<file path="src/rtl/gnr_ctrl_pkg.sv">
// Shared definitions for the gene-regulatory-network sequencing controller.
//   state_t        : controller phases (IDLE, LOAD, RUN, DONE)
//   NUM_NODES_DEF  : default number of node cells
//   STEP_W_DEF     : default width of the step counter / step limit
package gnr_ctrl_pkg;

  localparam int unsigned NUM_NODES_DEF = 8;
  localparam int unsigned STEP_W_DEF    = 16;

  typedef enum logic [1:0] {
    IDLE = 2'd0,
    LOAD = 2'd1,
    RUN  = 2'd2,
    DONE = 2'd3
  } state_t;

endpackage

</file>
<file path="src/rtl/gnr_sync_ctrl.sv">
// Sequencing controller for one Boolean GRN instance. Loads an initial state
// into all nodes, then issues lock-step pulses (s1 every step, s0 every other
// step inside the node) until the slow and fast trajectories meet.
// Optional feature macro: GNR_SYNC_CTRL_TIMEOUT_EN (honor max_steps).
// Ports:
//   clk, rst          clock, asynchronous active-high reset
//   start             run request, accepted in IDLE or DONE
//   init_vec          initial network state, captured on accepted start
//   max_steps         step limit (timeout build only)
//   s0_vec, s1_vec    slow / fast node states observed from the array
//   reset_nos         one-cycle load pulse to all nodes
//   init_state        captured initial state driven to the nodes
//   start_s0/start_s1 step pulses (combinational, same-cycle compare gated)
//   busy, done        LOAD/RUN indicator, DONE level
//   timeout, steps    run ended by limit/saturation, pulses issued
module gnr_sync_ctrl
  import gnr_ctrl_pkg::*;
#(
  parameter int unsigned NUM_NODES = NUM_NODES_DEF,
  parameter int unsigned STEP_W    = STEP_W_DEF
) (
  input  logic                 clk,
  input  logic                 rst,
  input  logic                 start,
  input  logic [NUM_NODES-1:0] init_vec,
  input  logic [STEP_W-1:0]    max_steps,
  input  logic [NUM_NODES-1:0] s0_vec,
  input  logic [NUM_NODES-1:0] s1_vec,
  output logic                 reset_nos,
  output logic [NUM_NODES-1:0] init_state,
  output logic                 start_s0,
  output logic                 start_s1,
  output logic                 busy,
  output logic                 done,
  output logic                 timeout,
  output logic [STEP_W-1:0]    steps
);

  state_t                 state, state_d;
  logic [STEP_W-1:0]      steps_d;
  logic                   timeout_d;
  logic [NUM_NODES-1:0]   init_d;
  logic                   pulse;
  logic                   match;
  logic                   limit_hit;

  // Odd step counts are skipped: after one pulse both trajectories are equal.
  assign match = ~steps[0] && (steps != '0) && (s0_vec == s1_vec);

`ifdef GNR_SYNC_CTRL_TIMEOUT_EN
  assign limit_hit = (steps == max_steps);
`else
  logic unused_max_steps;
  assign unused_max_steps = ^max_steps;
  assign limit_hit        = 1'b0;
`endif

  // The pulse depends on this cycle's compare, so it cannot be a registered output.
  assign start_s0 = pulse;
  assign start_s1 = pulse;

  // Next-state, counter and pulse decision.
  always_comb begin
    state_d   = state;
    steps_d   = steps;
    timeout_d = timeout;
    init_d    = init_state;
    pulse     = 1'b0;
    case (state)
      IDLE, DONE: begin
        if (start) begin
          init_d    = init_vec;
          steps_d   = '0;
          timeout_d = 1'b0;
          state_d   = LOAD;
        end
      end
      LOAD: state_d = RUN;
      RUN: begin
        if (match) begin
          state_d   = DONE;
          timeout_d = 1'b0;
        end else if (limit_hit || (steps == {STEP_W{1'b1}})) begin
          state_d   = DONE;
          timeout_d = 1'b1;
        end else begin
          pulse   = 1'b1;
          steps_d = steps + STEP_W'(1);
        end
      end
      default: state_d = IDLE;
    endcase
  end

  // State and registered outputs.
  always_ff @(posedge clk or posedge rst) begin
    if (rst) begin
      state      <= IDLE;
      steps      <= '0;
      timeout    <= 1'b0;
      init_state <= '0;
      reset_nos  <= 1'b0;
      busy       <= 1'b0;
      done       <= 1'b0;
    end else begin
      state      <= state_d;
      steps      <= steps_d;
      timeout    <= timeout_d;
      init_state <= init_d;
      reset_nos  <= (state_d == LOAD);
      busy       <= (state_d == LOAD) || (state_d == RUN);
      done       <= (state_d == DONE);
    end
  end

endmodule

</file>
<file path="config.mk">
export PLATFORM = asap7
export DESIGN_NAME = gnr_sync_ctrl
export DESIGN_NICKNAME = d
export VERILOG_FILES = /design/src/rtl/gnr_ctrl_pkg.sv /design/src/rtl/gnr_sync_ctrl.sv
export SDC_FILE = /design/constraint.sdc
export NUM_CORES = 1
export LEC_CHECK = 0
export BUFFER_PORTS_ARGS = -buffer_cell BUFx4_ASAP7_75t_R
export CELL_PAD_IN_SITES_DETAIL_PLACEMENT = 1
export CELL_PAD_IN_SITES_GLOBAL_PLACEMENT = 2
export CORE_UTILIZATION = 34
export CORNER = TC
export DETAILED_ROUTE_END_ITERATION = 7
export PLACE_DENSITY = 0.94
export SYNTH_ARGS = -nofsm -noshare
export SYNTH_HDL_FRONTEND = slang
export SYNTH_SLANG_ARGS = --single-unit
</file>
<file path="constraint.sdc">
# times in ps, capacitances in fF
create_clock -name clk -period 610 [get_ports clk]
set_input_delay 61 -clock clk [delete_from_list [all_inputs] [get_ports clk]]
set_output_delay 61 -clock clk [all_outputs]
set_load 2 [all_outputs]
</file>
<file path="asap7_excerpts/config.mk">
# Some lines of asap7/config.mk
# A value set with ?= is a default, which the design's own settings replace.
export DONT_USE_CELLS          = *x1p*_ASAP7* *xp*_ASAP7*
export DONT_USE_CELLS          += SDF* ICG*
export IO_PLACER_H             ?= M4
export IO_PLACER_V             ?= M5
export PLACE_DENSITY ?= 0.60
export MIN_ROUTING_LAYER       ?= M2
export MIN_CLK_ROUTING_LAYER   ?= M4
export MAX_ROUTING_LAYER       ?= M7
</file>
<file path="asap7_excerpts/tech.lef">
# Some lines of asap7/lef/asap7_tech_1x_201209.lef
LAYER M2
  TYPE ROUTING ;
  DIRECTION HORIZONTAL ;
  WIDTH 0.018 ;
  PITCH 0.045 0.036 ;
END M2
LAYER M3
  TYPE ROUTING ;
  DIRECTION VERTICAL ;
  PITCH 0.036 ;
  WIDTH 0.018 ;
END M3
LAYER M4
  TYPE ROUTING ;
  DIRECTION HORIZONTAL ;
  PITCH 0.048 ;
  WIDTH 0.024 ;
END M4
LAYER M5
  TYPE ROUTING ;
  DIRECTION VERTICAL ;
  PITCH 0.048 ;
  WIDTH 0.024 ;
END M5
LAYER M6
  TYPE ROUTING ;
  DIRECTION HORIZONTAL ;
  PITCH 0.064 ;
  WIDTH 0.032 ;
END M6
LAYER M7
  TYPE ROUTING ;
  DIRECTION VERTICAL ;
  PITCH 0.064 ;
  WIDTH 0.032 ;
  TYPE ROUTING ;
  DIRECTION VERTICAL ;
END M7
# Some lines of asap7/lef/asap7sc7p5t_28_R_1x_220121a.lef
SITE asap7sc7p5t
  CLASS CORE ;
  SIZE 0.054 BY 0.270 ;
END asap7sc7p5t
</file>
<file path="asap7_excerpts/setRC.tcl">
# Some lines of asap7/setRC.tcl
# kohm/um and fF/um, for estimates until the routed wires are extracted.
set_layer_rc -layer M2 -resistance 4.62311E-02 -capacitance 1.84542E-01
set_layer_rc -layer M3 -resistance 3.63251E-02 -capacitance 1.53955E-01
set_layer_rc -layer M4 -resistance 2.03083E-02 -capacitance 1.89434E-01
set_layer_rc -layer M5 -resistance 1.93005E-02 -capacitance 1.71593E-01
set_layer_rc -layer M6 -resistance 1.18619E-02 -capacitance 1.76146E-01
set_layer_rc -layer M7 -resistance 1.25311E-02 -capacitance 1.47030E-01
set_wire_rc -signal -resistance 3.23151E-02 -capacitance 1.73323E-01
set_wire_rc -clock -resistance 5.13971E-02 -capacitance 1.44549E-01
</file>
<file path="asap7_excerpts/cells.lib">
/* An excerpt, not the whole library; the values are those that the flow read. Cells: for some kinds
   of gate, the type with the most total area after synthesis of run 1. Some cells of the worst
   setup path after synthesis of run 1 are included. Some of that path's arcs have their delay
   table, with only the index points near the path's slews and loads. Units and nominal conditions,
   the same in each file, are given once. Everything else is left out. */
/* asap7/lib/NLDM/asap7sc7p5t_INVBUF_RVT_TT_nldm_220122.lib.gz */
library (asap7sc7p5t_INVBUF_RVT_TT_nldm_211120) {
  delay_model : table_lookup;
  capacitive_load_unit (1,ff);
  leakage_power_unit : "1pW";
  time_unit : "1ps";
  voltage_unit : "1V";
  input_threshold_pct_fall : 50;
  input_threshold_pct_rise : 50;
  nom_temperature : 25;
  nom_voltage : 0.7;
  output_threshold_pct_fall : 50;
  output_threshold_pct_rise : 50;
  slew_lower_threshold_pct_fall : 10;
  slew_lower_threshold_pct_rise : 10;
  slew_upper_threshold_pct_fall : 90;
  slew_upper_threshold_pct_rise : 90;
  operating_conditions (PVT_0P7V_25C) {
    process : 1;
    temperature : 25;
    voltage : 0.7;
  }
  lu_table_template (delay_template_7x7_x1) {
    variable_1 : input_net_transition;
    variable_2 : total_output_net_capacitance;
  }
  cell (BUFx6f_ASAP7_75t_R) {
    area : 0.1458;
    pin (Y) {
      direction : output;
      function : "A";
      timing () {
        related_pin : "A";
        timing_sense : positive_unate;
        timing_type : combinational;
        cell_fall (delay_template_7x7_x1) {
          index_1 ("10, 20, 40");
          index_2 ("5.76, 11.52");
          values ( \
            "19.9362, 23.7036", \
            "23.4789, 27.2467", \
            "29.6023, 33.501" \
          );
        }
      }
    }
    pin (A) {
      direction : input;
      capacitance : 1.20287;
    }
  }
  cell (INVx1_ASAP7_75t_R) {
    area : 0.04374;
    leakage_power () {
      value : 51.1588;
    }
    pin (Y) {
      direction : output;
      function : "!A";
    }
    pin (A) {
      direction : input;
      capacitance : 0.619928;
    }
  }
}
/* asap7/lib/NLDM/asap7sc7p5t_OA_RVT_TT_nldm_211120.lib.gz */
library (asap7sc7p5t_OA_RVT_TT_nldm_211120) {
  lu_table_template (delay_template_7x7_x1) {
    variable_1 : input_net_transition;
    variable_2 : total_output_net_capacitance;
  }
  cell (OA21x2_ASAP7_75t_R) {
    area : 0.10206;
    pin (Y) {
      direction : output;
      function : "(A1 * B) + (A2 * B)";
      timing () {
        related_pin : "A2";
        timing_sense : positive_unate;
        timing_type : combinational;
        cell_fall (delay_template_7x7_x1) {
          index_1 ("10, 20, 40");
          index_2 ("1.44, 2.88");
          values ( \
            "25.1128, 28.5773", \
            "28.2634, 31.7266", \
            "34.282, 37.7652" \
          );
        }
      }
    }
    pin (A1) {
      direction : input;
      capacitance : 0.554684;
    }
    pin (A2) {
      direction : input;
      capacitance : 0.584891;
    }
    pin (B) {
      direction : input;
      capacitance : 0.572654;
    }
  }
}
/* asap7/lib/NLDM/asap7sc7p5t_SEQ_RVT_TT_nldm_220123.lib */
library (asap7sc7p5t_SEQ_RVT_TT_nldm_220123) {
  lu_table_template (delay_template_7x7) {
    variable_1 : input_net_transition;
    variable_2 : total_output_net_capacitance;
  }
  cell (DFFASRHQNx1_ASAP7_75t_R) {
    area : 0.37908;
    leakage_power () {
      value : 288.555;
    }
    pin (QN) {
      direction : output;
      function : "IQN";
      timing () {
        related_pin : "CLK";
        timing_sense : non_unate;
        timing_type : rising_edge;
        cell_fall (delay_template_7x7) {
          index_1 ("5, 10, 20");
          index_2 ("2.88, 5.76");
          values ( \
            "67.2161, 80.6453", \
            "68.9454, 82.3745", \
            "72.3062, 85.7377" \
          );
        }
      }
    }
    pin (CLK) {
      direction : input;
      capacitance : 0.462899;
    }
    pin (D) {
      direction : input;
      capacitance : 0.561679;
    }
    pin (RESETN) {
      direction : input;
      capacitance : 0.73979;
    }
    pin (SETN) {
      direction : input;
      capacitance : 1.07945;
    }
    ff (IQN,IQNN) {
      clear : "!SETN";
      clocked_on : "CLK";
      next_state : "!D";
      preset : "!RESETN";
    }
  }
}
/* asap7/lib/NLDM/asap7sc7p5t_SIMPLE_RVT_TT_nldm_211120.lib.gz */
library (asap7sc7p5t_SIMPLE_RVT_TT_nldm_211120) {
  lu_table_template (delay_template_7x7_x1) {
    variable_1 : input_net_transition;
    variable_2 : total_output_net_capacitance;
  }
  cell (AND2x4_ASAP7_75t_R) {
    area : 0.1458;
    pin (Y) {
      direction : output;
      function : "(A * B)";
      timing () {
        related_pin : "A";
        timing_sense : positive_unate;
        timing_type : combinational;
        cell_fall (delay_template_7x7_x1) {
          index_1 ("10, 20");
          index_2 ("5.76, 11.52");
          values ( \
            "24.1266, 29.4089", \
            "27.8549, 33.1097" \
          );
        }
      }
    }
    pin (A) {
      direction : input;
      capacitance : 1.02282;
    }
    pin (B) {
      direction : input;
      capacitance : 0.986417;
    }
  }
  cell (AND4x1_ASAP7_75t_R) {
    area : 0.10206;
    leakage_power () {
      value : 92.1278;
    }
    pin (Y) {
      direction : output;
      function : "(A * B * C * D)";
    }
    pin (A) {
      direction : input;
      capacitance : 0.59462;
    }
    pin (B) {
      direction : input;
      capacitance : 0.552521;
    }
    pin (C) {
      direction : input;
      capacitance : 0.549304;
    }
    pin (D) {
      direction : input;
      capacitance : 0.567779;
    }
  }
  cell (NOR2x1_ASAP7_75t_R) {
    area : 0.08748;
    leakage_power () {
      value : 82.0628;
    }
    pin (Y) {
      direction : output;
      function : "(!A * !B)";
    }
    pin (A) {
      direction : input;
      capacitance : 1.00136;
    }
    pin (B) {
      direction : input;
      capacitance : 1.01718;
    }
  }
  cell (OR3x1_ASAP7_75t_R) {
    area : 0.08748;
    pin (Y) {
      direction : output;
      function : "(A) + (B) + (C)";
      timing () {
        related_pin : "B";
        timing_sense : positive_unate;
        timing_type : combinational;
        cell_fall (delay_template_7x7_x1) {
          index_1 ("10, 20, 40");
          index_2 ("1.44, 2.88");
          values ( \
            "32.1562, 38.094", \
            "34.5532, 40.4876", \
            "39.0772, 45.0603" \
          );
        }
      }
    }
    pin (A) {
      direction : input;
      capacitance : 0.591509;
    }
    pin (B) {
      direction : input;
      capacitance : 0.553062;
    }
    pin (C) {
      direction : input;
      capacitance : 0.553348;
    }
  }
  cell (OR3x2_ASAP7_75t_R) {
    area : 0.10206;
    pin (Y) {
      direction : output;
      function : "(A) + (B) + (C)";
      timing () {
        related_pin : "C";
        timing_sense : positive_unate;
        timing_type : combinational;
        cell_fall (delay_template_7x7_x1) {
          index_1 ("20, 40, 80, 160");
          index_2 ("2.88, 5.76, 11.52");
          values ( \
            "42.3487, 48.9779, 60.0371", \
            "46.2295, 52.843, 63.8436", \
            "52.4161, 59.243, 70.4861", \
            "61.8759, 69.0057, 80.5717" \
          );
        }
      }
    }
    pin (A) {
      direction : input;
      capacitance : 0.59146;
    }
    pin (B) {
      direction : input;
      capacitance : 0.551112;
    }
    pin (C) {
      direction : input;
      capacitance : 0.58047;
    }
  }
  cell (OR5x1_ASAP7_75t_R) {
    area : 0.11664;
    pin (Y) {
      direction : output;
      function : "(A) + (B) + (C) + (D) + (E)";
      timing () {
        related_pin : "D";
        timing_sense : positive_unate;
        timing_type : combinational;
        cell_fall (delay_template_7x7_x1) {
          index_1 ("20, 40, 80");
          index_2 ("0.72, 1.44");
          values ( \
            "47.8468, 52.3726", \
            "51.3961, 55.9351", \
            "56.8545, 61.5112" \
          );
        }
      }
    }
    pin (A) {
      direction : input;
      capacitance : 0.516661;
    }
    pin (B) {
      direction : input;
      capacitance : 0.469667;
    }
    pin (C) {
      direction : input;
      capacitance : 0.468006;
    }
    pin (D) {
      direction : input;
      capacitance : 0.468636;
    }
    pin (E) {
      direction : input;
      capacitance : 0.505944;
    }
  }
}
</file>
Yosys cells after proc, flatten, opt, wreduce, memory -nomap -nowiden

Index checks and enable logic that the tools add are counted.

Mux-type cells: 15
$lt $le $gt $ge: 0
$mul: 0
Bitwise operators: 1
$add $sub $neg: 1
Eq/ne operators: 12
Divide/modulo/power cells: 0
Reductions and logical operators: 10
Shift-type cells: 0

Operators by type and width:

| cell                    | number |
|---|---|
| $mux W16                | 3 |
| $pmux W16 S2            | 1 |
| $add A16 B1 Y16 const B | 1 |
| $eq A16 B16 Y1 const B  | 1 |
| $reduce_bool A16 Y1     | 1 |
| $eq A2 B2 Y1 const B    | 4 |
| $eq A8 B8 Y1            | 1 |
| $mux W1                 | 6 |
| $mux W2                 | 3 |
| $ne A2 B2 Y1 const B    | 3 |
| $pmux W2 S3             | 1 |
| $eq A2 B1 Y1 const B    | 2 |
| $reduce_and A4 Y1       | 1 |
| $ne A3 B3 Y1 const B    | 1 |
| $reduce_and A3 Y1       | 1 |
| $logic_and A1 B1 Y1     | 2 |
| $logic_not A2 Y1        | 1 |
| $pmux W1 S2             | 1 |
| $reduce_and A2 Y1       | 1 |
| $reduce_bool A2 Y1      | 1 |
| $reduce_or A2 Y1        | 1 |
| $logic_or A1 B1 Y1      | 1 |
| $not A1 Y1              | 1 |

Bits in read-only memories: 0
Output and inout bits: 30
Flip-flop bits (word level): 30
Logic and storage cells: 46
Bits in latches: 0
Memories kept: 0
RAM bits: 0
Input port bits: 43

Longest topological paths before layout

Gate-level depths: netlist of run 1.

Depth in word-level cells: 7
Gate-level depth with buffers: 8
Gate-level depth less buffers: 6

Worst setup path after synthesis of run 1

OpenSTA, ideal clock, no wires.

Path kind: register -> output
From: register steps[0]
To: output start_s1
Arrival time: 317.0 ps
Data required time: 549.0 ps
Slack: 232.0 ps
Cell stages (with the launch flop): 8
Path buffers: 2
Cell sequence: DFFASRHQNx1 OR3x2 OR5x1 BUFx6f OR3x1 OA21x2 AND2x4 BUFx2

Cells in the longest elaborated chain, start to end: 5
Elaborated cells between the ends (all ways): 8
Those cells by class: eq/ne (1); mux (3); bitwise (1); reduce/logical (3)

RTL lines:

| element                                                  | line                 | RTL |
|---|---|---|
| from (decl)                                              | gnr_sync_ctrl.sv:36  | `output logic [STEP_W-1:0] steps` |
| from (signal assigned)                                   | gnr_sync_ctrl.sv:107 | `steps <= steps_d;` |
| $reduce_bool A16 Y1 / $not A1 Y1 (equally long branches) | gnr_sync_ctrl.sv:48  | `assign match = ~steps[0] && (steps != '0) && (s0_vec == s1_vec);` |
| $logic_and A1 B1 Y1 (2 in a row)                         | gnr_sync_ctrl.sv:48  |  |
| $mux W1 *                                                | gnr_sync_ctrl.sv:80  | `if (match) begin` |
| $mux W1 *                                                | gnr_sync_ctrl.sv:69  | `case (state)` |
| to (decl)                                                | gnr_sync_ctrl.sv:32  | `output logic start_s1,` |

Mark *: on every way between the ends. The rest lies on a longest branch, timed or not.

Worst setup path in the final report of run 1

From: register steps[0]
To: output start_s0

Cells in the longest elaborated chain, start to end: 5
Elaborated cells between the ends (all ways): 8
Those cells by class: eq/ne (1); mux (3); bitwise (1); reduce/logical (3)

RTL lines:

| element                                                  | line                | RTL |
|---|---|---|
| $reduce_bool A16 Y1 / $not A1 Y1 (equally long branches) | gnr_sync_ctrl.sv:48 |  |
| $logic_and A1 B1 Y1 (2 in a row)                         | gnr_sync_ctrl.sv:48 |  |
| $mux W1 *                                                | gnr_sync_ctrl.sv:80 |  |
| $mux W1 *                                                | gnr_sync_ctrl.sv:69 |  |
| to (decl)                                                | gnr_sync_ctrl.sv:31 | `output logic start_s0,` |

Marks and branches as above.

Cells and area after synthesis of run 1, for the excerpt's cell types

Instances and area:

| library cell     | number | area (sq um) |
|---|---|---|
| DFFASRHQNx1      | 30     | 11.372 |
| INVx1            | 34     | 1.487 |
| AND4x1           | 13     | 1.327 |
| NOR2x1           | 14     | 1.225 |
| OA21x2           | 11     | 1.123 |
| BUFx6f           | 3      | 0.437 |
| OR3x1            | 5      | 0.437 |
| OR5x1            | 2      | 0.233 |
| AND2x4           | 1      | 0.146 |
| OR3x2            | 1      | 0.102 |
| other types (20) | 82     | 8.996 |
| all cells        | 196    | 26.886 |

Slew, load and delay along the worst setup path after synthesis of run 1

OpenSTA, ideal clock, no wires.

Path kind: register -> output
Launch clock arrival: 0.0 ps

Arc by arc:

| library cell | pins      | transitions  | slew at the input (ps) | output load (fF) | arc delay (ps) | arrival at the output (ps) |
|---|---|---|---|---|---|---|
| DFFASRHQNx1  | CLK -> QN | rise -> fall | 0.0                    | 3.78             | 69.7           | 69.7 |
| OR3x2        | C -> Y    | fall -> fall | 43.8                   | 4.18             | 49.8           | 119.5 |
| OR5x1        | D -> Y    | fall -> fall | 24.2                   | 1.20             | 51.6           | 171.1 |
| BUFx6f       | A -> Y    | fall -> fall | 20.0                   | 7.71             | 24.7           | 195.8 |
| OR3x1        | B -> Y    | fall -> fall | 13.6                   | 2.59             | 37.8           | 233.6 |
| OA21x2       | A2 -> Y   | fall -> fall | 25.0                   | 2.74             | 32.9           | 266.5 |
| AND2x4       | A -> Y    | fall -> fall | 15.9                   | 6.44             | 26.9           | 293.4 |
| BUFx2        | A -> Y    | fall -> fall | 16.2                   | 2.00             | 23.6           | 317.0 |

Arrival time: 317.0 ps
Data required time: 549.0 ps
Slack: 232.0 ps

==> flow_metrics.env, run 1 <==
export IMPL_drtPass1Iterations=4
export IMPL_async_reset_ff_share_pct=100
export IMPL_portBuffers=56
export IMPL_cts_tree="built"
export IMPL_cts_sinks=30
export IMPL_hold_buffers=0
export IMPL_worstPathRequired_ps=549
export IMPL_cts_root_buf="BUFx2"
export IMPL_rsz0062_at_grt="no"
export IMPL_cpLargestDelayFamily="simple AND/OR/NAND/NOR gates"
export IMPL_finalWirelength_microns=590
export IMPL_grt_pass1_wl_microns=975
export IMPL_setup_violations=0
export IMPL_cts_resized=0
export IMPL_syn_to_final_growth_pct=33.0
export IMPL_fin_crit_sh_pct=82.4
export IMPL_fin_cells=345
export IMPL_worst_path_max_fanout=12
export IMPL_ys_seq_elements=30
export IMPL_globalplace_congestion=0.512
export IMPL_start_kind="register"
export IMPL_synth_seq_area_share_pct=42.3
export IMPL_overflow=0
export IMPL_vias_per_cell=6.18
export IMPL_crit_chain="OR3x2 -> OR5x1 -> OR3x1 -> OA21x2 -> AND2x4 -> BUFx4"
export IMPL_grt_max_degree=31
export IMPL_dp_hpwl_microns=451
export IMPL_synthDistinctLibCells=30
export IMPL_synth_largest_area_cell="DFFASRHQNx1"
export IMPL_post_route_min_period_ps=502
export IMPL_yosys_warnings=1
export IMPL_power_uw=265
export IMPL_insertion_delay_ps=51
export IMPL_wl_m3_microns=278
export IMPL_clk_pin_slew_ps=29
export IMPL_cts_max_level=2
export IMPL_ys_top_cells_by_area="DFFASRHQNx1 42%, INVx1 5.5%, AND4x1 4.9%"
export IMPL_fin_hold_ws_ps=24.6
export IMPL_cts_max_path_buffers=2
export IMPL_design_die_area_sq_um=119
export IMPL_synth_top_area_share_pct=42.3
export IMPL_synth_area_sq_um=26.9
export IMPL_power_density_nw_per_um2=7420
export IMPL_drt_m2_wl_microns=234
export IMPL_multiInputGateArea_sq_um=13.2
export IMPL_post_drt_wl_per_cell_microns=1.71
export IMPL_power_leakage_uw=0.0280
export IMPL_fin_worst_skew_ps=4.32
export IMPL_fp_dieH_microns=10.9
export IMPL_synth_main_ff_cell="DFFASRHQNx1"
export IMPL_diodes=0
export IMPL_fin_tns_setup_ps=0
export IMPL_avgSynthCellArea_sq_um=0.137
export IMPL_hp_class="primary input to register"
export IMPL_hold_viol=0
export IMPL_status="complete, no violations"
export IMPL_grt_pass1_vias=2040
export IMPL_dp_cells=337
export IMPL_rows=32
export IMPL_nets=323
export IMPL_cpMaxStageDelayCell="OR5x1"
export IMPL_num_vias=2133
export IMPL_cts_setup_buffers=0
export IMPL_drt_iter0_drc=50
export IMPL_ant_nets=0
export IMPL_dr_wl_m4_microns=63
export IMPL_track_usage_pct=6.25
export IMPL_critPathCaptureType="output port"
export IMPL_worst_pin_slew_ps=253
export IMPL_n_fill_cell=531
export IMPL_drc_errors=0
export IMPL_drive_gt1_share_pct=41.3
export IMPL_ios=73
export IMPL_start_util_pct=35.1
export IMPL_slew_headroom_pct=21.1
export IMPL_cap_viol_max_count=0
export IMPL_path_buf_inv=1
export IMPL_max_freq_mhz=1990
export IMPL_arrival_ps=441
export IMPL_regArea_sq_um=11.4
export IMPL_maxSlewViolCount=0
export IMPL_irDropWorstVdd_uv=1530
export IMPL_worstSetupPathType="register to output port"
export IMPL_cp_slowest_stage_delay_ps=84
export IMPL_die_width_microns=10.9
export IMPL_numCtsBuffers=5
export IMPL_coreArea_sq_um=76.5
export IMPL_synthCells=196
## flip-flops by register name (all words and copies together), names as in the netlist
name	cells
state	2
done	1
steps	16
busy	1
reset_nos	1
timeout	1
init_state	8
## final cells by class
| cell class | instances | share of cell area, % |
|---|---|---|
| Multi-Input combinational cell | 123 | 36.9 |
| Sequential cell | 30 | 31.8 |
| Timing Repair Buffer | 56 | 16.0 |
| Tap cell | 64 | 5.22 |
| Inverter | 34 | 4.16 |
| Tie cell | 30 | 3.67 |
| Clock buffer | 8 | 2.28 |
## final timing paths
path	startpoint	to	slack, ps	cells past startpoint
max	steps[0]	start_s0	108	6
min	start	state[1]	25	2
max reg2reg	steps[0]	steps[6]	203	6
min reg2reg	state[1]	done	65	1
max in group asynchronous	rst	steps[14]	490	2
min in group asynchronous	rst	steps[5]	78	2
## report_power, final
part	switching (uW)	total [uW]	internal (uW)
combinational	68.6	139	70.5
sequential	12.5	83.7	71.2
clock	20.2	42.3	22.2
total	101	265	164
## per-layer routing
metal / up-vias / share of wire (%) / global-route usage [%]
M6: 0 / 0 / 0
M5: 0 / 2.4 / 1.67
M4: 21 / 11 / 3.48
M3: 114 / 47 / 11.9
M7: - / 0 / 0
M2: 1193 / 40 / 13.5
M1: 805 / - / -
## through the flow
step / cell area [sq um] / worst slack, ps / utilization (%)
final: 35.8 / 108 / 46.7
after global routing: 35.8 / 91.2 / 46.7
after global placement: 34.9 / 168 / 45.7
after floorplan: 28.2 / 232 / -
after detailed placement: 34.9 / 169 / 45.7
after CTS: 35.8 / 107 / 46.7
## placed cells by master (no fill, tap or decap), types with 4 or more instances in the layout
master and instances:
BUFx2 6, AND2x2 7, OA21x2 11, NOR2x1 14, OA211x2 5, AND3x1 10, OR3x1 5, AO221x2 4
DFFASRHQNx1 30, TIEHIx1 30, XNOR2x2 7, BUFx4 56, INVx1 34, AO21x1 6, AO221x1 4, AND4x1 13
OR2x2 12, OAI21x1 4, NAND2x1 4
## logic make-up (layout without fill, tap and decap cells)
logic type / after synthesis / after routing / synth area share [%]
xor gates and xnor gates: 8 / 8 / 4.77
and+or+nand+nor: 75 / 75 / 26.7
other: 1 / 30 / 0.163
buffers and inverters: 42 / 98 / 8.51
AOI/OAI and AO/OA: 40 / 40 / 17.5
DFF: 30 / 30 / 42.3
## worst register-to-register path, delay by kind of cell, from the launching register on
family          cells  stage delay [ps]
flops               1               84
simple gates        3              191
compound gates      3              116
## synth_stat cells, types with 3 or more instances
cell type / n
BUFx2: 5
OR2x2: 12
AO221x2: 4
NOR2x1: 14
AND3x1: 10
OA21x2: 11
DFFASRHQNx1: 30
OR3x1: 5
BUFx6f: 3
NAND2x1: 4
AO21x1: 6
AOI21x1: 3
INVx1: 34
OA211x2: 5
AND4x1: 13
AO221x1: 4
XNOR2x2: 7
OAI21x1: 4
AND2x2: 7
(Power assumes the default switching activity.)
==> run 2, diff against run 1 <==
--- a/config.mk
+++ b/config.mk
@@ -5,13 +5,14 @@
 export SDC_FILE = /design/constraint.sdc
 export NUM_CORES = 1
 export LEC_CHECK = 0
+export ABC_AREA = 1
 export BUFFER_PORTS_ARGS = -buffer_cell BUFx4_ASAP7_75t_R
 export CELL_PAD_IN_SITES_DETAIL_PLACEMENT = 1
 export CELL_PAD_IN_SITES_GLOBAL_PLACEMENT = 2
 export CORE_UTILIZATION = 34
 export CORNER = TC
 export DETAILED_ROUTE_END_ITERATION = 7
-export PLACE_DENSITY = 0.94
+export PLACE_DENSITY = 0.91
 export SYNTH_ARGS = -nofsm -noshare
 export SYNTH_HDL_FRONTEND = slang
 export SYNTH_SLANG_ARGS = --single-unit
==> constraint.sdc (replaced) <==
# times in ps, capacitances in fF
create_clock -name clk -period 500 [get_ports clk]
set_input_delay 50 -clock clk [delete_from_list [all_inputs] [get_ports clk]]
set_output_delay 50 -clock clk [all_outputs]
set_load 2 [all_outputs]
==> flow_metrics.env, run 2 <==
export IMPL_status="complete, no violations"
export IMPL_worstSetupPathType="register to output port"
export IMPL_synthDistinctLibCells=27
export IMPL_synthAdderAreaFrac_pct=0
export IMPL_drc_errors=0
export IMPL_cpLargestDelayFamily="simple AND/OR/NAND/NOR gates"
export IMPL_hp_class="primary input to register"
export IMPL_die_width_microns=11.8
export IMPL_clk_pin_slew_ps=31
export IMPL_holdPathStages=2
export IMPL_cp_num_cells=7
export IMPL_maxSlewViolCount=0
export IMPL_cap_viol_max_count=0
export IMPL_coreArea_sq_um=91.9
export IMPL_slew_headroom_pct=21.7
export IMPL_num_vias=2091
export IMPL_arrival_ps=373
export IMPL_cpMaxStageDelayCell="DFFASRHQNx1"
export IMPL_setup_violations=0
export IMPL_nets=369
export IMPL_synth_xor_area_share_pct=12.3
export IMPL_top_regs="steps (16), init_state (8), state (2)"
export IMPL_n_fill_cell=633
export IMPL_cts_resized=0
export IMPL_post_route_min_period_ps=423
export IMPL_worst_path_max_fanout=14
export IMPL_track_usage_pct=5.40
export IMPL_cp_common_cell="NOR2x2"
export IMPL_final_common_cell="BUFx4"
export IMPL_dp_hpwl_microns=476
export IMPL_final_cell_mix="56 x BUFx4, 48 x NAND2x1, 36 x INVx1"
export IMPL_p_sw_uw=142
export IMPL_max_flop_register="steps"
export IMPL_critPathCaptureType="output port"
export IMPL_ios=73
export IMPL_finalWirelength_microns=573
export IMPL_synth_common_cells="48 x NAND2x1, 36 x INVx1, 34 x NOR2x1"
export IMPL_cts_max_path_buffers=2
export IMPL_diodes=0
export IMPL_largest_reg_flops=16
export IMPL_p_int_uw=184
export IMPL_fin_worst_skew_ps=4.74
export IMPL_hold_buffers=0
export IMPL_drtPass1Iterations=3
export IMPL_cts_max_level=2
export IMPL_fin_tns_setup_ps=0
export IMPL_rows=35
export IMPL_worst_pin_slew_ps=251
export IMPL_synth_seq_area_share_pct=34.9
export IMPL_rsz0062_at_grt="no"
export IMPL_grt_max_degree=31
export IMPL_yosys_warnings=1
export IMPL_globalplace_congestion=0.505
export IMPL_design_die_area_sq_um=139
export IMPL_synth_comb_area_leader="simple AND/OR/NAND/NOR gates"
export IMPL_hold_viol=0
export IMPL_synthSimpleGateAreaFrac_pct=29.1
export IMPL_max_freq_mhz=2370
export IMPL_clkPwrFrac_pct=16.0
export IMPL_fin_crit_sh_pct=84.5
export IMPL_worstPathRequired_ps=450
export IMPL_ff2ff_setup_slack_ps=142
export IMPL_power_uw=326
export IMPL_ys_seq_elements=30
export IMPL_cts_setup_buffers=0
export IMPL_synth_most_common_cell="NAND2x1"
export IMPL_synth_top_area_share_pct=34.9
export IMPL_syn_to_final_growth_pct=25.9
export IMPL_grt_pass1_vias=2139
export IMPL_cts_sinks=30
export IMPL_power_density_nw_per_um2=7930
export IMPL_start_util_pct=35.5
export IMPL_post_drt_wl_per_cell_microns=1.44
export IMPL_grt_pass1_wl_microns=974
export IMPL_drt_iter0_drc=29
export IMPL_start_kind="register"
export IMPL_insertion_delay_ps=51
export IMPL_cts_tree="built"
export IMPL_p_seq_share_pct=30.7
export IMPL_portBuffers=56
export IMPL_synth_area_sq_um=32.6
export IMPL_synthCells=245
export IMPL_reg2regPathDepth=8
export IMPL_drive_gt1_share_pct=32.7
export IMPL_ys_top_cells_by_area="DFFASRHQNx1 35%, NAND2x1 13%, NOR2x1 9.1%"
export IMPL_path_buf_inv=2
export IMPL_ant_nets=0
export IMPL_synth_compound_area_share_pct=12.8
export IMPL_cts_root_buf="BUFx2"
export IMPL_vias_per_cell=5.27
export IMPL_numCtsBuffers=5
export IMPL_synth_largest_area_cell="DFFASRHQNx1"
export IMPL_avgSynthCellArea_sq_um=0.133
export IMPL_cp_slowest_stage_delay_ps=100
export IMPL_async_reset_ff_share_pct=100
export IMPL_power_leakage_uw=0.0313
export IMPL_synth_main_ff_cell="DFFASRHQNx1"
export IMPL_swShare_pct=43.6
export IMPL_crit_chain="NOR2x2 -> NAND3x2 -> NOR2x2 -> NAND3x2 -> INVx4 -> NOR2x2 -> BUFx4"
export IMPL_fp_dieH_microns=11.8
export IMPL_power_frac_comb_pct=53.3
export IMPL_irDropWorstVdd_uv=2720
export IMPL_overflow=0
export IMPL_fin_hold_ws_ps=22.1
## run 2: routing by layer
| metal | vias up | wire (microns) | GRT usage [%] |
|---|---|---|---|
| M1 | 858 | - | - |
| M2 | 1118 | 232 | 11.9 |
| M3 | 94 | 256 | 9.95 |
| M4 | 21 | 62 | 2.76 |
| M5 | 0 | 22 | 2.08 |
| M6 | 0 | 0 | 0 |
| M7 | - | 0 | 0 |
## run 2: area by class of cell
type	count	area [sq um]	share of cell area [%]
Multi-Input combinational cell	161	17.7	43.1
Sequential cell	30	11.4	27.7
Timing Repair Buffer	58	5.89	14.3
Clock buffer	7	0.744	1.81
Tie cell	30	1.31	3.19
Inverter	40	1.92	4.69
Tap cell	70	2.04	4.97
Clock inverter	1	0.0875	0.213
## run 2: path summary, 6_finish.rpt
check | startpoint | end
max | steps[0] | start_s1
min | init_vec[2] | init_state[2]
max reg2reg | steps[0] | steps[12]
min reg2reg | timeout | timeout
max in group asynchronous | rst | init_state[6]
min in group asynchronous | rst | steps[8]
## run 2: power by group through the flow
stage	sequential, uW	combinational [uW]	clock, uW
2_1_floorplan	96.5	144	0
3_3_place_gp	102	174	0
3_5_place_dp	102	175	0
4_1_cts	100	176	53.7
5_1_grt	101	184	55.4
6_report	99.9	174	52.0
## run 2: worst register-to-register path, stage by stage (launching register included)
cell and delay, ps:
DFFASRHQNx1 100, NOR2x2 35, NAND3x2 29, NOR2x2 26, NAND3x2 27, INVx4 15
OAI21x1 55, BUFx3 49, OAI21x1 13
## run 2: cell families after synthesis
logic type | count (synthesis)
AO/OA/AOI/OAI | 38
XOR/XNOR | 25
buffers and inverters | 53
flip-flops | 30
other | 1
AND/OR/NAND/NOR | 98
## run 2: through the flow
step                cells  instance area, sq um  util [%]  setup slack (ps)
global route          397                  41.1      44.7              60.7
detailed placement    389                  40.2      43.8               139
floorplan             274                  33.9         -               184
global placement      389                  40.2      43.8               141
finish                397                  41.1      44.7              77.4
CTS                   397                  41.1      44.7              75.4
==> run 3, diff against run 2 <==
--- a/config.mk
+++ b/config.mk
@@ -9,10 +9,10 @@
 export BUFFER_PORTS_ARGS = -buffer_cell BUFx4_ASAP7_75t_R
 export CELL_PAD_IN_SITES_DETAIL_PLACEMENT = 1
 export CELL_PAD_IN_SITES_GLOBAL_PLACEMENT = 2
-export CORE_UTILIZATION = 34
+export CORE_UTILIZATION = 30
 export CORNER = TC
 export DETAILED_ROUTE_END_ITERATION = 7
-export PLACE_DENSITY = 0.91
+export PLACE_DENSITY = 0.85
 export SYNTH_ARGS = -nofsm -noshare
 export SYNTH_HDL_FRONTEND = slang
 export SYNTH_SLANG_ARGS = --single-unit
==> constraint.sdc (replaced) <==
# times in ps, capacitances in fF
create_clock -name clk -period 340 [get_ports clk]
set_input_delay 34 -clock clk [delete_from_list [all_inputs] [get_ports clk]]
set_output_delay 34 -clock clk [all_outputs]
set_load 2 [all_outputs]
==> flow_metrics.env, run 3 (same netlist as run 2, synthesis figures left out) <==
export IMPL_reg2regPathDepth=9
export IMPL_power_leakage_uw=0.0349
export IMPL_rows=38
export IMPL_fin_crit_sh_pct=96.0
export IMPL_post_drt_wl_per_cell_microns=1.51
export IMPL_setup_violations=0
export IMPL_final_common_cell="BUFx4"
export IMPL_max_flop_register="steps"
export IMPL_n_fill_cell=692
export IMPL_fin_util_pct=40.5
export IMPL_grt_pass1_wl_microns=1080
export IMPL_power_uw=489
export IMPL_r2r_start="steps[0]"
export IMPL_arrival_ps=292
export IMPL_hp_class="primary input to register"
export IMPL_numCtsBuffers=5
export IMPL_track_usage_pct=5.51
export IMPL_nets=393
export IMPL_hold_viol=0
export IMPL_post_route_min_period_ps=326
export IMPL_endpoint="start_s1"
export IMPL_ff2ff_setup_slack_ps=37
export IMPL_finalWirelength_microns=642
export IMPL_ios=73
export IMPL_worstPathRequired_ps=306
export IMPL_diodes=0
export IMPL_design_die_area_sq_um=154
export IMPL_globalplace_congestion=0.514
export IMPL_fp_dieH_microns=12.4
export IMPL_drtPass1Iterations=2
export IMPL_status="complete, no violations"
export IMPL_top_regs="steps (16), init_state (8), state (2)"
export IMPL_dp_hpwl_microns=517
export IMPL_cts_max_path_buffers=2
export IMPL_vias_per_cell=5.21
export IMPL_portBuffers=56
export IMPL_max_freq_mhz=3060
export IMPL_start_kind="register"
export IMPL_postPlaceCellArea_sq_um=41.2
export IMPL_cts_max_level=2
export IMPL_clk_pin_slew_ps=28
export IMPL_fin_worst_skew_ps=4.92
export IMPL_r2r_end="steps[5]"
export IMPL_grt_pass1_vias=2257
export IMPL_critPathCaptureType="output port"
export IMPL_cts_resized=0
export IMPL_worst_path_max_fanout=5
export IMPL_worst_pin_slew_ps=131
export IMPL_num_vias=2218
export IMPL_drc_errors=0
export IMPL_power_density_nw_per_um2=11300
export IMPL_worstSetupPathType="register to output port"
export IMPL_coreArea_sq_um=106
export IMPL_grt_max_degree=20
export IMPL_final_cell_mix="56 x BUFx4, 48 x NAND2x1, 36 x INVx1"
export IMPL_postLayoutCellArea_sq_um=43.1
export IMPL_die_width_microns=12.4
export IMPL_cap_viol_max_count=0
export IMPL_cts_root_buf="BUFx2"
export IMPL_maxSlewViolCount=0
export IMPL_largest_reg_flops=16
export IMPL_cts_sinks=30
export IMPL_insertion_delay_ps=51
export IMPL_syn_to_final_growth_pct=32.0
export IMPL_drive_gt1_share_pct=37.1
export IMPL_ant_nets=0
export IMPL_start_util_pct=30.7
export IMPL_cts_tree="built"
export IMPL_irDropWorstVdd_uv=4310
export IMPL_drt_iter0_drc=31
export IMPL_cp_startpoint="steps[0]"
export IMPL_overflow=0
export IMPL_slew_headroom_pct=59.1
==> run 3: cell type report <==
cell class              count  area, sq um  share of cell area (%)
inverters                  40         1.92                    4.47
well taps                  76         2.22                    5.14
tie cells                  30         1.31                    3.05
flip-flops and latches     30         11.4                    26.4
repair buffers             82         8.05                    18.7
clock buffers               7        0.510                    1.18
multi-input cells         161         17.7                    41.1
==> run 3: through the flow <==
stage / worst slack, ps / TNS, ps / hold slack, ps / cells
after global placement: 20.9 / 0 / 58.6 / 404
final: 13.6 / 0 / 9.28 / 426
after floorplan: 39.8 / 0 / 41.9 / 274
after CTS: 1.35 / 0 / 6.31 / 419
after detailed placement: 15.6 / 0 / 58.9 / 404
after global routing: -0.510 / -0.936 / 3.06 / 426
==> run 3: worst max-delay path: stages (launching register included) <==
cell and delay [ps]:
DFFASRHQNx1 81, NAND2x1 29, NOR2x1 19, NAND2x1 16, OAI21x1 16, OAI21x1 23, NOR2x2 23, BUFx4 33
==> run 3: per-layer routing <==
| layer | up-vias | routed length (microns) | GRT usage [%] |
|---|---|---|---|
| M7 | - | 0 | 0 |
| M1 | 905 | - | - |
| M5 | 0 | 33 | 2.45 |
| M2 | 1191 | 242 | 11.5 |
| M3 | 85 | 323 | 11.0 |
| M4 | 37 | 42 | 2.00 |
| M6 | 0 | 0 | 0 |
==> run 3: where the power goes <==
part           internal (uW)  switching [uW]
registers                121            22.7
clock network           20.7            33.4
logic                    135             156
total                    276             212
==> run 3: timing repair <==
action,CTS,global route
hold buffers,0,0
endpoints found under the hold margin,0,0
setup endpoints to repair,2,2
cloned,0,0
setup buffers,8,7
pin swaps,3,4
==> run 3: worst min-delay path by stage <==
stage	from	endpoint	slack, ps	cells after the start
global route	init_vec[3]	init_state[3]	3	2
detailed placement	timeout	timeout	59	1
CTS	init_vec[2]	init_state[2]	6	2
floorplan	init_vec[7]	init_state[7]	42	1
finish	init_vec[2]	init_state[2]	9	2
global placement	timeout	timeout	59	1
